## src/rtl/truth_table_sweeper.sv

```systemverilog
// rtl/truth_table_sweeper.sv - exhaustive truth-table sweep and self-check for a small combinational block
//
// Drives every N_IN-bit input vector in ascending order and holds each one for HOLD cycles.
// On the last hold cycle it compares dut_out against EXPECTED[vec*N_OUT +: N_OUT].
// Optional build macro: STOP_ON_FAIL_EN (end the sweep at the first mismatching vector).
//
// Ports:
//   clk              in   rising-edge clock
//   rst_n            in   asynchronous active-low reset
//   start            in   begin a sweep (pulse or level; ignored while busy)
//   dut_out          in   N_OUT  DUT outputs, combinational from vec
//   vec              out  N_IN   stimulus to the DUT, vec[N_IN-1] is the MSB
//   busy             out  sweep in progress
//   done             out  sweep finished, held until next start or reset
//   pass             out  done with err_count == 0
//   err_count        out  N_IN+1 number of mismatching vectors
//   first_fail_valid out  at least one mismatch recorded
//   first_fail_vec   out  N_IN   vector of the first mismatch
module truth_table_sweeper #(
  parameter int N_IN  = 3,
  parameter int N_OUT = 2,
  parameter int HOLD  = 10,
  parameter logic [N_OUT*(2**N_IN)-1:0] EXPECTED = 16'hD668
) (
  input  logic              clk,
  input  logic              rst_n,
  input  logic              start,
  input  logic [N_OUT-1:0]  dut_out,
  output logic [N_IN-1:0]   vec,
  output logic              busy,
  output logic              done,
  output logic              pass,
  output logic [N_IN:0]     err_count,
  output logic              first_fail_valid,
  output logic [N_IN-1:0]   first_fail_vec
);

  localparam int TW = N_OUT * (2**N_IN);
  localparam int HW = (HOLD > 1) ? $clog2(HOLD) : 1;
  localparam int EW = N_IN + 1;
  localparam logic [HW-1:0] HOLD_LAST = HW'(HOLD - 1);

  typedef enum logic [1:0] {IDLE, RUN, DONE} state_t;

  state_t          state;
  logic [HW-1:0]   hold_cnt;
  logic [TW-1:0]   table_shift;
  logic [N_OUT-1:0] exp_out;
  logic            mismatch;
  logic            at_last;
  logic            last_vec;
  logic            stop_now;
  logic [EW-1:0]   err_next;

  // Select the expected entry for the current vector by shifting the table down.
  always_comb begin
    table_shift = EXPECTED >> (32'(vec) * N_OUT);
    exp_out     = table_shift[N_OUT-1:0];
    mismatch    = (dut_out != exp_out);
    at_last     = (hold_cnt == HOLD_LAST);
    last_vec    = (vec == {N_IN{1'b1}});
    err_next    = err_count + EW'(mismatch);
`ifdef STOP_ON_FAIL_EN
    stop_now    = last_vec || mismatch;
`else
    stop_now    = last_vec;
`endif
  end

  always_ff @(posedge clk or negedge rst_n) begin
    if (!rst_n) begin
      state            <= IDLE;
      hold_cnt         <= '0;
      vec              <= '0;
      busy             <= 1'b0;
      done             <= 1'b0;
      pass             <= 1'b0;
      err_count        <= '0;
      first_fail_valid <= 1'b0;
      first_fail_vec   <= '0;
    end else begin
      case (state)
        IDLE, DONE: begin
          if (start) begin
            state            <= RUN;
            vec              <= '0;
            hold_cnt         <= '0;
            err_count        <= '0;
            first_fail_valid <= 1'b0;
            first_fail_vec   <= '0;
            done             <= 1'b0;
            pass             <= 1'b0;
            busy             <= 1'b1;
          end
        end
        RUN: begin
          if (at_last) begin
            err_count <= err_next;
            if (mismatch && !first_fail_valid) begin
              first_fail_vec   <= vec;
              first_fail_valid <= 1'b1;
            end
            if (stop_now) begin
              // vec is left on the final (or failing) vector for inspection.
              state <= DONE;
              busy  <= 1'b0;
              done  <= 1'b1;
              pass  <= (err_next == '0);
            end else begin
              vec      <= vec + N_IN'(1);
              hold_cnt <= '0;
            end
          end else begin
            hold_cnt <= hold_cnt + HW'(1);
          end
        end
        default: state <= IDLE;
      endcase
    end
  end

endmodule
```

## config.mk

```make
export PLATFORM = ihp-sg13g2
export DESIGN_NAME = truth_table_sweeper
export DESIGN_NICKNAME = d
export VERILOG_FILES = /design/src/rtl/truth_table_sweeper.sv
export SDC_FILE = /design/constraint.sdc
export NUM_CORES = 1
export LEC_CHECK = 0
export ABC_AREA = 0
export BUFFER_PORTS_ARGS = -buffer_cell sg13g2_buf_2
export CORE_MARGIN = 17
export CORE_UTILIZATION = 45
export DETAILED_ROUTE_END_ITERATION = 8
export HOLD_SLACK_MARGIN = 0.12
export MAX_ROUTING_LAYER = Metal4
export PLACE_DENSITY_LB_ADDON = 0.12
export SKIP_LAST_GASP = 1
export SYNTH_ARGS = -nofsm -noshare
export SYNTH_HDL_FRONTEND = slang
export SYNTH_SLANG_ARGS = --single-unit
```

## constraint.sdc

```tcl
create_clock -name clk -period 1 [get_ports clk]
set_input_delay 0.2 -clock clk [delete_from_list [all_inputs] [get_ports clk]]
set_output_delay 0.2 -clock clk [all_outputs]
set_load 0.02 [all_outputs]
```

[Yosys cells after proc, flatten, opt, wreduce, memory -nomap -nowiden]
Index checks and enable logic that the tools add are counted.
Operators by class
  equality and inequality tests: 11
  reduce and logical (&&, ||, !) cells: 12
  muxes and demuxes: 31
  add/subtract/negate cells: 3
  shift-type cells: 1
Operator list (count)
  $mux W4: 4
  $pmux W4 S2: 2
  $shr A16 B4 Y2 const A: 1
  $mux W3: 5
  $pmux W3 S2: 2
  $reduce_and A4 Y1: 3
  $mux W1: 10
  $ne A2 B2 Y1 const B: 5
  $reduce_and A3 Y1: 3
  $pmux W1 S2: 4
  $mux W2: 3
  $add A4 B1 Y4: 1
  $add A4 B1 Y4 const B: 1
  $eq A4 B4 Y1 const B: 1
  $logic_not A4 Y1: 1
  $pmux W2 S2: 1
  $add A3 B1 Y3 const B: 1
  $eq A3 B3 Y1 const B: 1
  $ne A3 B3 Y1 const B: 1
  $eq A2 B1 Y1 const B: 1
  $eq A2 B2 Y1 const B: 1
  $logic_not A2 Y1: 1
  $ne A2 B2 Y1: 1
  $reduce_bool A2 Y1: 1
  3 further kinds: 3
Word-level totals
  bits in registers: 20
  output and inout port bits: 14
  bits of input ports: 5

[Logic depth before layout (Yosys ltp)]
Gate-level depths: netlist of the first run.
  depth in word-level cells: 7
  gate-level depth with buffers: 6

[Least setup slack after synthesis of the first run]
No wires, ideal clock.
  kind: flip-flop to flip-flop
  start point: register vec[0]
  end point: register first_fail_vec[0]
  path buffers: 1
  required time: 0.882 ns
  arrival: 1.034 ns
  stages on the path, launching flop included: 7
  path slack: -0.152 ns
  path through: dfrbpq_1 > nor2b_1 > or2_2 > a22oi_1 > buf_4 > nand3_1 > mux2_1
On the way
  longest elaborated chain between the ends: 5
Ends and longest elaborated chain
  start, declared: line 29  | output logic [N_IN-1:0] vec,
  start signal, assigned: line 110  | vec <= vec + N_IN'(1);
  $shr A16 B4 Y2: line 57  | table_shift = EXPECTED >> (32'(vec) * N_OUT);
  $ne A2 B2 Y1: line 59  | mismatch = (dut_out != exp_out);
  $logic_and A1 B1 Y1: line 99  | if (mismatch && !first_fail_valid) begin
  $ne A2 B2 Y1 (no line)
  $reduce_and A4 Y1 (no line)
  end signal, assigned: line 100  | first_fail_vec <= vec;
  end, declared: line 35  | output logic [N_IN-1:0] first_fail_vec
Parallel ways exist; a longest one is shown, timed or not. The select of a mux whose other input is x is not followed.
A chain may end at the register's enable or synchronous reset.

[Worst setup path after layout of the first run]
  start point: register vec[0]
  end point: register pass
On the way
  longest elaborated chain between the ends: 7
Ends and longest elaborated chain
  $shr A16 B4 Y2: line 57
  $ne A2 B2 Y1: line 59
  $add A4 B1 Y4: line 62  | err_next = err_count + EW'(mismatch);
  $logic_not A4 Y1: line 108  | pass <= (err_next == '0);
  $mux W1: line 103  | if (stop_now) begin
  $mux W1: line 97  | if (at_last) begin
  $pmux W1 S2: line 82  | case (state)
  end signal, assigned: line 108
  end, declared: line 32  | output logic pass,
Parallel ways exist; a longest one is shown, timed or not. The select of a mux whose other input is x is not followed.

==> results.py, run 1 <==
metrics = {
    "critical_path": {
        "crit_path_top_delay_cell": "dfrbpq_2",
        "slowest_delay_ps": 220,
        "regToRegSetupSlack_ps": -80,
        "rr_worst_depth": 6,
        "cp_max_fo": 5,
        "startpoint": "vec[0]",
        "r2r-start": "vec[0]",
        "critPathKind": "reg -> reg",
        "start_kind": "flop",
        "path_cells": "and2_1 -> a21o_1 -> a22oi_1 -> buf_2 -> mux2_2 -> o21ai_1",
        "worstPathArrival_ps": 1150,
        "crit_buf_inv": 1,
        "crit_family": "compound AO/OA/AOI/OAI gates",
        "r2r_end": "pass",
        "required_ps": 1070,
        "worst_setup_path_end_kind": "flop",
    },
    "global_route": {
        "grt_pass1_wl_um": 6160,
        "grt_pass1_vias": 1064,
        "grt-ovfl-total": 0,
        "grt_max_degree": 9,
        "metal4_usage": 0,
        "top_usage_layer": "Metal2",
        "use_metal3": 0.0943,
        "grtUsageTotal": 0.0802,
        "grtUsagemetal2": 0.142,
        "antenna_found_initial": 0,
    },
    "timing": {
        "tightestPinTransition_ps": 152,
        "finalClockSkew_ps": 9.25,
        "slew_viol_final": 0,
        "max_freq_ghz": 0.928,
        "min_period_ps": 1080,
        "fin_ws_ps": -77.3,
        "hold_viol_final": 0,
        "rsz0062_at_grt": "true",
        "slew-limit-headroom": 0.939,
        "setup_violations": 7,
        "tns_ps": -255,
        "fin_crit_sh": 1.08,
        "drv_fanout": 0,
    },
    "layout": {
        "num-fill-cells": 202,
        "instances_no_fill": 190,
        "area_delta_synth_final_pct": 32.9,
        "area.sequential_um2": 991,
        "multi_input_area_um2": 942,
        "utilization": 0.652,
        "drive_above_1_share": 0.279,
        "diodes": 0,
        "final_nets": 194,
    },
    "floorplanning": {
        "io_pins": 19,
        "dieArea_mm2": 0.00992,
        "row_count": 16,
        "die_x_um": 99.6,
        "initial_utilization": 0.491,
        "tap-cell-count": 0,
        "core_area_mm2": 0.00395,
        "die_h_um": 99.6,
    },
    "drt": {
        "vias": 1080,
        "drt_iter0_markers": 56,
        "first_pass_iters": 4,
        "via_per_inst": 5.68,
        "route.detailed.drc": 0,
        "post_drt_wl_per_cell_um": 20.3,
        "routed_wl_um": 3860,
        "antenna_left": 0,
    },
    "logic_synthesis": {
        "synthTopCellsByArea": "dfrbpq_1, o21ai_1, nand2_1",
        "yosysUniqueCellTypes": 25,
        "syn_area_mm2": 0.00194,
        "yosys.area.top_type": "dfrbpq_1",
        "yosysSeqAreaShare": 0.506,
        "syn-num-nets": 123,
        "ys_warn_count": 1,
        "ys_seq_elements": 20,
        "syn_inst": 118,
        "syn_avg_cell_area_um2": 16.4,
        "yosysTopAreaCellShare": 0.506,
    },
    "power_and_ir_drop": {
        "powerDensity_mw_per_mm2": 1420,
        "fin_total_pwr_mw": 3.65,
        "leakage_nw": 101,
        "peakVddDrop_mv": 15.5,
    },
    "cts": {
        "cts_hold_buf": 0,
        "cts_root_buf": "buf_2",
        "cts_buffer_depth": 2,
        "cts_made_buffers": 5,
        "clk_latency_ps": 200,
        "cts.sinks": 20,
        "clk_pin_slew_ps": 60,
        "cts_tree": "built",
        "cts.htree.levels": 2,
    },
    "hold_path": {
        "min_delay_worst_endpoint": "hold_cnt[2]",
        "hp-class": "in -> reg",
        "hp-start": "start",
        "min_path_cells": 3,
    },
    "run_status": {
        "failed_checks": "negative setup slack",
        "status": "complete, but fails checks",
    },
    "placed_design": {
        "dpl.hpwl_um": 2800,
        "placed_cells": 165,
        "portBuffers": 18,
        "pre_cts_slack_ps": -95.7,
        "place_congestion": 0.584,
    },
    "run": {
        "maxCapViolCount": 0,
    },
}
==> power breakdown <==
| part | total, mW | switching, mW | internal (mW) |
|---|---|---|---|
| Clock | 0.315 | 0.182 | 0.133 |
| Combinational | 1.59 | 0.812 | 0.779 |
| Sequential | 1.75 | 0.182 | 1.57 |
| Total | 3.65 | 1.18 | 2.48 |
==> flip-flops by register name (all words and copies together), names as in the netlist <==
signal and count:
first_fail_vec 3, first_fail_valid 1, busy 1, hold_cnt 4, vec 3, state 2
err_count 4, pass 1, done 1
==> worst reg2reg max path, stage by stage (launching register included) <==
cell and delay [ps]:
dfrbpq_2 220, and2_1 90, a21o_1 130, a22oi_1 130
buf_2 130, mux2_2 180, o21ai_1 80
==> stage by stage <==
step | instance area (µm²) | hold WS, ps
finish | 2570 | 201
global route | 2570 | 183
CTS | 2480 | 196
detailed placement | 2320 | 285
global placement | 2320 | 275
floorplan | 1950 | 291
==> timing repair <==
item / in CTS / in global routing
setup buffers: 12 / 7
resized for setup: 2 / 12
setup endpoints to repair: 7 / 18
pin swaps: 3 / 15
==> cell families (layout without fill, tap and decap cells) <==
group           Yosys count  count (layout)  synth area share
buf+inv                   7              79            0.0243
compound gates           32              32             0.164
mux                       4               4            0.0384
simple gates             52              52             0.245
xor+xnor                  3               3            0.0225
flops                    20              20             0.506
==> cells in the mapped netlist <==
cell type / n
and4_1: 1
nor2b_1: 3
nand2b_1: 6
nand3_1: 7
a21o_1: 4
mux2_1: 3
and2_1: 6
mux2_2: 1
buf_4: 1
nor3_1: 4
nor3_2: 1
or2_2: 1
nand2_1: 13
or3_1: 1
a22oi_1: 4
a221oi_1: 1
xnor2_1: 3
or4_1: 1
nand2b_2: 1
dfrbpq_1: 20
a21oi_1: 7
nor2_1: 5
nand3b_1: 2
o21ai_1: 16
inv_1: 6
==> cell usage in the layout (no fill, tap or decap), types with 4 or more instances in the layout <==
| cell | instances |
|---|---|
| buf_1 | 38 |
| buf_2 | 34 |
| o21ai_1 | 16 |
| dfrbpq_1 | 14 |
| nand2_1 | 11 |
| nand3_1 | 7 |
| and2_1 | 6 |
| nand2b_1 | 6 |
| dfrbpq_2 | 6 |
| inv_1 | 5 |
| nor2_1 | 4 |
| nor3_1 | 4 |
| a21o_1 | 4 |
| a22oi_1 | 4 |
| a21oi_1 | 4 |
==> worst max path at each step <==
stage	cells past startpoint	end	slack, ps
detailed placement	7	pass	-100
global placement	7	pass	-30
CTS	6	pass	-60
global route	7	err_count[3]	-110
finish	6	pass	-80
floorplan	6	first_fail_vec[2]	-90
==> per-layer routing <==
layer   share of wire  vias up  routed length (µm)
Metal2           0.53      490                2040
Metal5              0        -                   0
Metal4         0.0093        0                  36
Metal1              -      574                   -
Metal3           0.46       16                1780
==> final cells by class <==
type                       count  area share
sequential                    20       0.385
clock buffer                   8      0.0261
inverter                       6      0.0134
timing repair buffer          65       0.210
multi-input combinational     91       0.366
(Power assumes the default switching activity.)
==> inputs of run 2 (changes only) <==
ABC_AREA = 1   (was 0)
MAX_ROUTING_LAYER = default   (was Metal4)
==> results.py, run 2 <==
metrics = {
    "run_status": {
        "status": "complete, but fails checks",
        "failed_checks": "negative setup slack",
    },
    "drt": {
        "route.detailed.drc": 0,
        "drt_iter0_markers": 106,
        "first_pass_iters": 4,
        "post_drt_wl_per_cell_um": 19.4,
        "antenna_left": 0,
        "wl_metal4_um": 197,
        "wl_metal3_um": 1450,
        "metal2_length_um": 2220,
        "vias": 1091,
        "top_layer_used": "Metal4",
        "via_per_inst": 5.46,
        "routed_wl_um": 3870,
    },
    "logic_synthesis": {
        "syn_inst": 123,
        "syn_area_mm2": 0.00186,
        "yosysSeqAreaShare": 0.526,
        "synthTopCellsByArea": "dfrbpq_1, nand2_1, o21ai_1",
        "yosysUniqueCellTypes": 22,
        "yosys.area.top_type": "dfrbpq_1",
        "syn_avg_cell_area_um2": 15.1,
        "syn-num-nets": 128,
        "yosysTopAreaCellShare": 0.526,
        "synth_ff_type": "dfrbpq_1",
        "ys_seq_elements": 20,
        "yosys.cell_count.top_type": "nand2_1",
        "ys_warn_count": 1,
        "ys_top_cells_by_count": "nand2_1, dfrbpq_1, inv_1, o21ai_1, nand2_2",
    },
    "cts": {
        "cts.sinks": 20,
        "clk_latency_ps": 190,
        "clk_pin_slew_ps": 60,
        "cts_buffer_depth": 2,
        "cts.htree.levels": 2,
        "cts_made_buffers": 5,
        "cts_root_buf": "buf_2",
        "cts_tree": "built",
    },
    "critical_path": {
        "worst_setup_path_end_kind": "flop",
        "path_cells": "inv_4 -> nand2_2 -> nand2_2 -> xnor2_1 -> nand2_2 -> buf_2 -> nand2_1 -> nand2b_1 -> nand2_2 -> nand2_2 -> nor2_2 -> nand2_2 -> nand2_2",
        "worstPathArrival_ps": 1240,
        "start_kind": "flop",
        "startpoint": "vec[0]",
        "cp_max_fo": 4,
        "crit_path_top_delay_cell": "dfrbpq_2",
        "slowest_delay_ps": 210,
        "required_ps": 1080,
        "critPathKind": "reg -> reg",
        "r2r-start": "vec[0]",
        "cp_common_cell": "nand2_2",
    },
    "floorplanning": {
        "die_h_um": 98.3,
        "dieArea_mm2": 0.00967,
        "row_count": 16,
        "tap-cell-count": 0,
        "io_pins": 19,
        "initial_utilization": 0.482,
        "die_x_um": 98.3,
        "core_area_mm2": 0.00386,
    },
    "layout": {
        "drive_above_1_share": 0.350,
        "reg_top3": "err_count: 4 flops, hold_cnt: 4 flops",
        "final_nets": 204,
        "design_area_mm2": 0.00259,
        "final_cell_mix": "buf_1, buf_2, nand2_2, nand2_1, o21ai_1",
        "diodes": 0,
        "area.sequential_um2": 991,
        "layout_commonest_cell": "buf_1",
        "instances_no_fill": 200,
        "multi_input_area_um2": 804,
        "area_delta_synth_final_pct": 39.4,
        "num-fill-cells": 199,
    },
    "global_route": {
        "grtUsageTotal": 0.0584,
        "grt_pass1_vias": 1109,
        "grt-ovfl-total": 0,
        "antenna_found_initial": 0,
        "grt_pass1_wl_um": 6150,
        "grt_max_degree": 9,
    },
    "timing": {
        "fin_crit_sh": 1.15,
        "min_period_ps": 1150,
        "rsz0062_at_grt": "true",
        "tns_ps": -1330,
        "drv_fanout": 0,
        "hold_viol_final": 0,
        "finalClockSkew_ps": 4.58,
        "slew_viol_final": 0,
        "setup_violations": 16,
        "slew-limit-headroom": 0.905,
        "holdWs_ps": 220,
        "fin_ws_ps": -155,
        "tightestPinTransition_ps": 239,
        "max_freq_ghz": 0.866,
    },
    "placed_design": {
        "place_congestion": 0.456,
        "dpl.hpwl_um": 2660,
        "placed_cells": 178,
        "portBuffers": 18,
        "detailed_place.area_mm2": 0.00230,
    },
    "power_and_ir_drop": {
        "internal_power_mw": 2.24,
        "fin_total_pwr_mw": 3.35,
        "p_sw_mw": 1.11,
        "power_frac_clock": 0.091,
        "powerDensity_mw_per_mm2": 1290,
        "combPwrFrac": 0.444,
        "switching_share": 0.330,
        "leakage_nw": 94.7,
        "peakVddDrop_mv": 11.8,
        "seqPwrFrac": 0.466,
    },
    "hold_path": {
        "hp-class": "in -> async",
    },
    "run": {
        "maxCapViolCount": 0,
    },
}
-- run 2: cell type report --
class	count	area share
Sequential cell	20	0.382
Clock buffer	8	0.0259
Timing Repair Buffer	70	0.228
Multi-Input combinational cell	82	0.310
Inverter	20	0.0545
-- run 2: what timing repair did --
item,4_1_cts,5_1_grt
setup buffers,23,8
hold buffers,0,0
gates resized for setup,17,16
endpoints found under the setup margin,19,20
pin swaps,17,12
-- run 2: metrics by stage --
step / util / setup slack [ps]
4_1_cts: 0.654 / -148
2_1_floorplan: - / -109
3_5_place_dp: 0.597 / -189
5_1_grt: 0.672 / -282
3_3_place_gp: 0.597 / -119
6_report: 0.672 / -155
-- run 2: per-layer routing --
layer   track usage  up-vias
Metal3       0.0816       45
Metal2        0.162      482
Metal4            0        0
Metal5            0        -
Metal1            -      564
-- run 2: path summary, 6_finish.rpt --
kind	to	slack, ps	cells after the start
worst max-delay path	pass	-150	13
worst min-delay path	vec[2]	220	1
worst max register to register	pass	-150	13
worst min register to register	first_fail_vec[2]	300	2
max in group asynchronous	err_count[3]	470	2
min in group clk	first_fail_vec[2]	300	2
-- run 2: worst max-delay path, delay by kind of cell, from the launching register on --
kind | cells | cell delay (ps)
buf+inv | 2 | 130
flops | 1 | 210
simple gates | 10 | 570
xor+xnor | 1 | 120
-- run 2: kinds of logic after synthesis --
kind of cell,count (synthesis),synth area share
xor gates and xnor gates,5,0.0390
and+or+nand+nor,55,0.253
DFF,20,0.526
buffers and inverters,21,0.0682
AOI/OAI and AO/OA,22,0.113
-- run 2: power by group through the flow --
stage	Combinational (mW)	Sequential, mW	Clock [mW]
detailed placement	1.15	1.57	0
CTS	1.34	1.55	0.312
finish	1.49	1.56	0.303
floorplan	0.564	1.65	0
global placement	1.13	1.56	0
global route	1.65	1.58	0.345
==> inputs of run 3 (changes only) <==
CELL_PAD_IN_SITES_DETAIL_PLACEMENT = 2   (was default)
CELL_PAD_IN_SITES_GLOBAL_PLACEMENT = 2   (was default)
CORE_UTILIZATION = 35   (was 45)
clock period = 1.3 ns   (was 1 ns; I/O delays follow)
==> results.py, run 3 (synthesis gave the netlist of run 2 again) <==
metrics = {
    "timing": {
        "fin_ws_ps": 85.5,
        "slew_viol_final": 0,
        "setup_violations": 0,
        "fin_crit_sh": 0.934,
        "drv_fanout": 0,
        "hold_viol_final": 0,
        "rsz0062_at_grt": "true",
        "tightestPinTransition_ps": 249,
        "max_freq_ghz": 0.823,
        "slew-limit-headroom": 0.901,
        "finalClockSkew_ps": 3.96,
        "min_period_ps": 1210,
    },
    "critical_path": {
        "worst_setup_path_end_kind": "flop",
        "r2r_end": "pass",
        "rr_worst_depth": 11,
        "cp_common_cell": "nand2_2",
        "critPathKind": "reg -> reg",
        "regToRegSetupSlack_ps": 90,
        "r2r-start": "vec[0]",
        "cp_max_fo": 4,
        "required_ps": 1370,
        "worstPathArrival_ps": 1290,
        "start_kind": "flop",
        "slowest_delay_ps": 220,
        "crit_path_top_delay_cell": "dfrbpq_1",
        "path_cells": "inv_2 -> nand2_2 -> nand2_1 -> xnor2_1 -> nand2_2 -> nand3_1 -> buf_4 -> nor2_2 -> xnor2_1 -> nand2_2 -> nand2_2",
    },
    "cts": {
        "cts_made_buffers": 5,
        "cts_root_buf": "buf_4",
        "clk_latency_ps": 190,
        "clk_pin_slew_ps": 40,
        "cts_tree": "built",
        "cts.htree.levels": 2,
        "cts.sinks": 20,
        "cts_buffer_depth": 2,
    },
    "floorplanning": {
        "die_h_um": 107,
        "initial_utilization": 0.377,
        "row_count": 18,
        "die_x_um": 107,
        "dieArea_mm2": 0.0114,
        "tap-cell-count": 0,
        "io_pins": 19,
        "core_area_mm2": 0.00493,
    },
    "power_and_ir_drop": {
        "peakVddDrop_mv": 6.93,
        "powerDensity_mw_per_mm2": 1030,
        "leakage_nw": 173,
    },
    "global_route": {
        "grt_pass1_vias": 1026,
        "grtUsageTotal": 0.0503,
        "grt_max_degree": 9,
        "antenna_found_initial": 0,
        "grt-ovfl-total": 0,
        "grt_pass1_wl_um": 6260,
    },
    "drt": {
        "route.detailed.drc": 0,
        "via_per_inst": 5.63,
        "drt_iter0_markers": 11,
        "vias": 895,
        "antenna_left": 0,
        "routed_wl_um": 3750,
        "post_drt_wl_per_cell_um": 23.6,
        "first_pass_iters": 3,
    },
    "run_status": {
        "status": "finished clean",
    },
    "layout": {
        "diodes": 0,
        "num-fill-cells": 343,
        "drive_above_1_share": 0.270,
        "final_cell_mix": "nand2_1, dfrbpq_1, buf_2",
        "reg_top3": "err_count: 4 flops, hold_cnt: 4 flops",
        "area.sequential_um2": 982,
        "area_delta_synth_final_pct": 19.0,
        "utilization": 0.449,
        "layout_commonest_cell": "nand2_1",
        "final_nets": 166,
        "multi_input_area_um2": 771,
    },
    "placed_design": {
        "pre_cts_slack_ps": 27.9,
        "place_congestion": 0.455,
        "portBuffers": 18,
        "dpl.hpwl_um": 3020,
    },
    "run": {
        "maxCapViolCount": 0,
    },
    "hold_path": {
        "hp-class": "in -> async",
    },
}
## run 3: changes by cell type in the layout (fill, tap and decap cells not counted), moves of 5 or more
cell and delta:
dfrbpq_2 -5, nand2_2 -8, buf_1 -33, buf_4 +5, inv_1 +5, dfrbpq_1 +5, buf_2 -11, nand2_1 +8
## run 3: how the worst max path moves through the flow
stage                     from            to  slack [ps]
global placement    dut_out[1]  err_count[3]          70
CTS                     vec[0]  err_count[3]          20
detailed placement  dut_out[1]          pass          30
global route            vec[0]  err_count[3]         -10
finish                  vec[0]          pass          90
floorplan               vec[1]          pass         120
## run 3: repair_timing
item | CTS | global route
resized for setup | 0 | 5
hold buffers | 0 | 0
endpoints found under the setup margin | 0 | 8
setup buffers | 0 | 1
## run 3: report_power, final
| part | switching, mW | internal [mW] |
|---|---|---|
| sequential | 0.0809 | 1.12 |
| combinational | 0.524 | 0.272 |
| clock | 0.139 | 0.142 |
| total | 0.744 | 1.53 |
## run 3: per-stage QoR
stage / area (µm²) / instances / hold slack [ps] / power [mW] / setup TNS (ps)
after floorplan: 1860 / 123 / 278 / 1.70 / 0
after global placement: 2110 / 153 / 280 / 1.97 / 0
after detailed placement: 2110 / 153 / 287 / 1.99 / 0
after CTS: 2180 / 158 / 289 / 2.28 / 0
after global routing: 2220 / 159 / 288 / 2.43 / -9.91
final: 2220 / 159 / 289 / 2.27 / 0
## run 3: routing by layer
layer   vias up  GRT usage  wire [µm]
Metal1      485          -          -
Metal2      410      0.133       2190
Metal3        0     0.0753       1560
Metal4        0          0          0
Metal5        -          0          0
## run 3: worst max-delay path: cells and delay by family (launching register included)
family | cells | cell delay (ps)
xor+xnor | 2 | 250
buf+inv | 2 | 170
flops | 1 | 220
simple gates | 7 | 470
## run 3: area by class of cell
| type | instances | share of cell area |
|---|---|---|
| sequential | 20 | 0.443 |
| multi-input combinational | 82 | 0.348 |
| inverter | 20 | 0.0532 |
| timing repair buffer | 32 | 0.123 |
| clock buffer | 5 | 0.0328 |
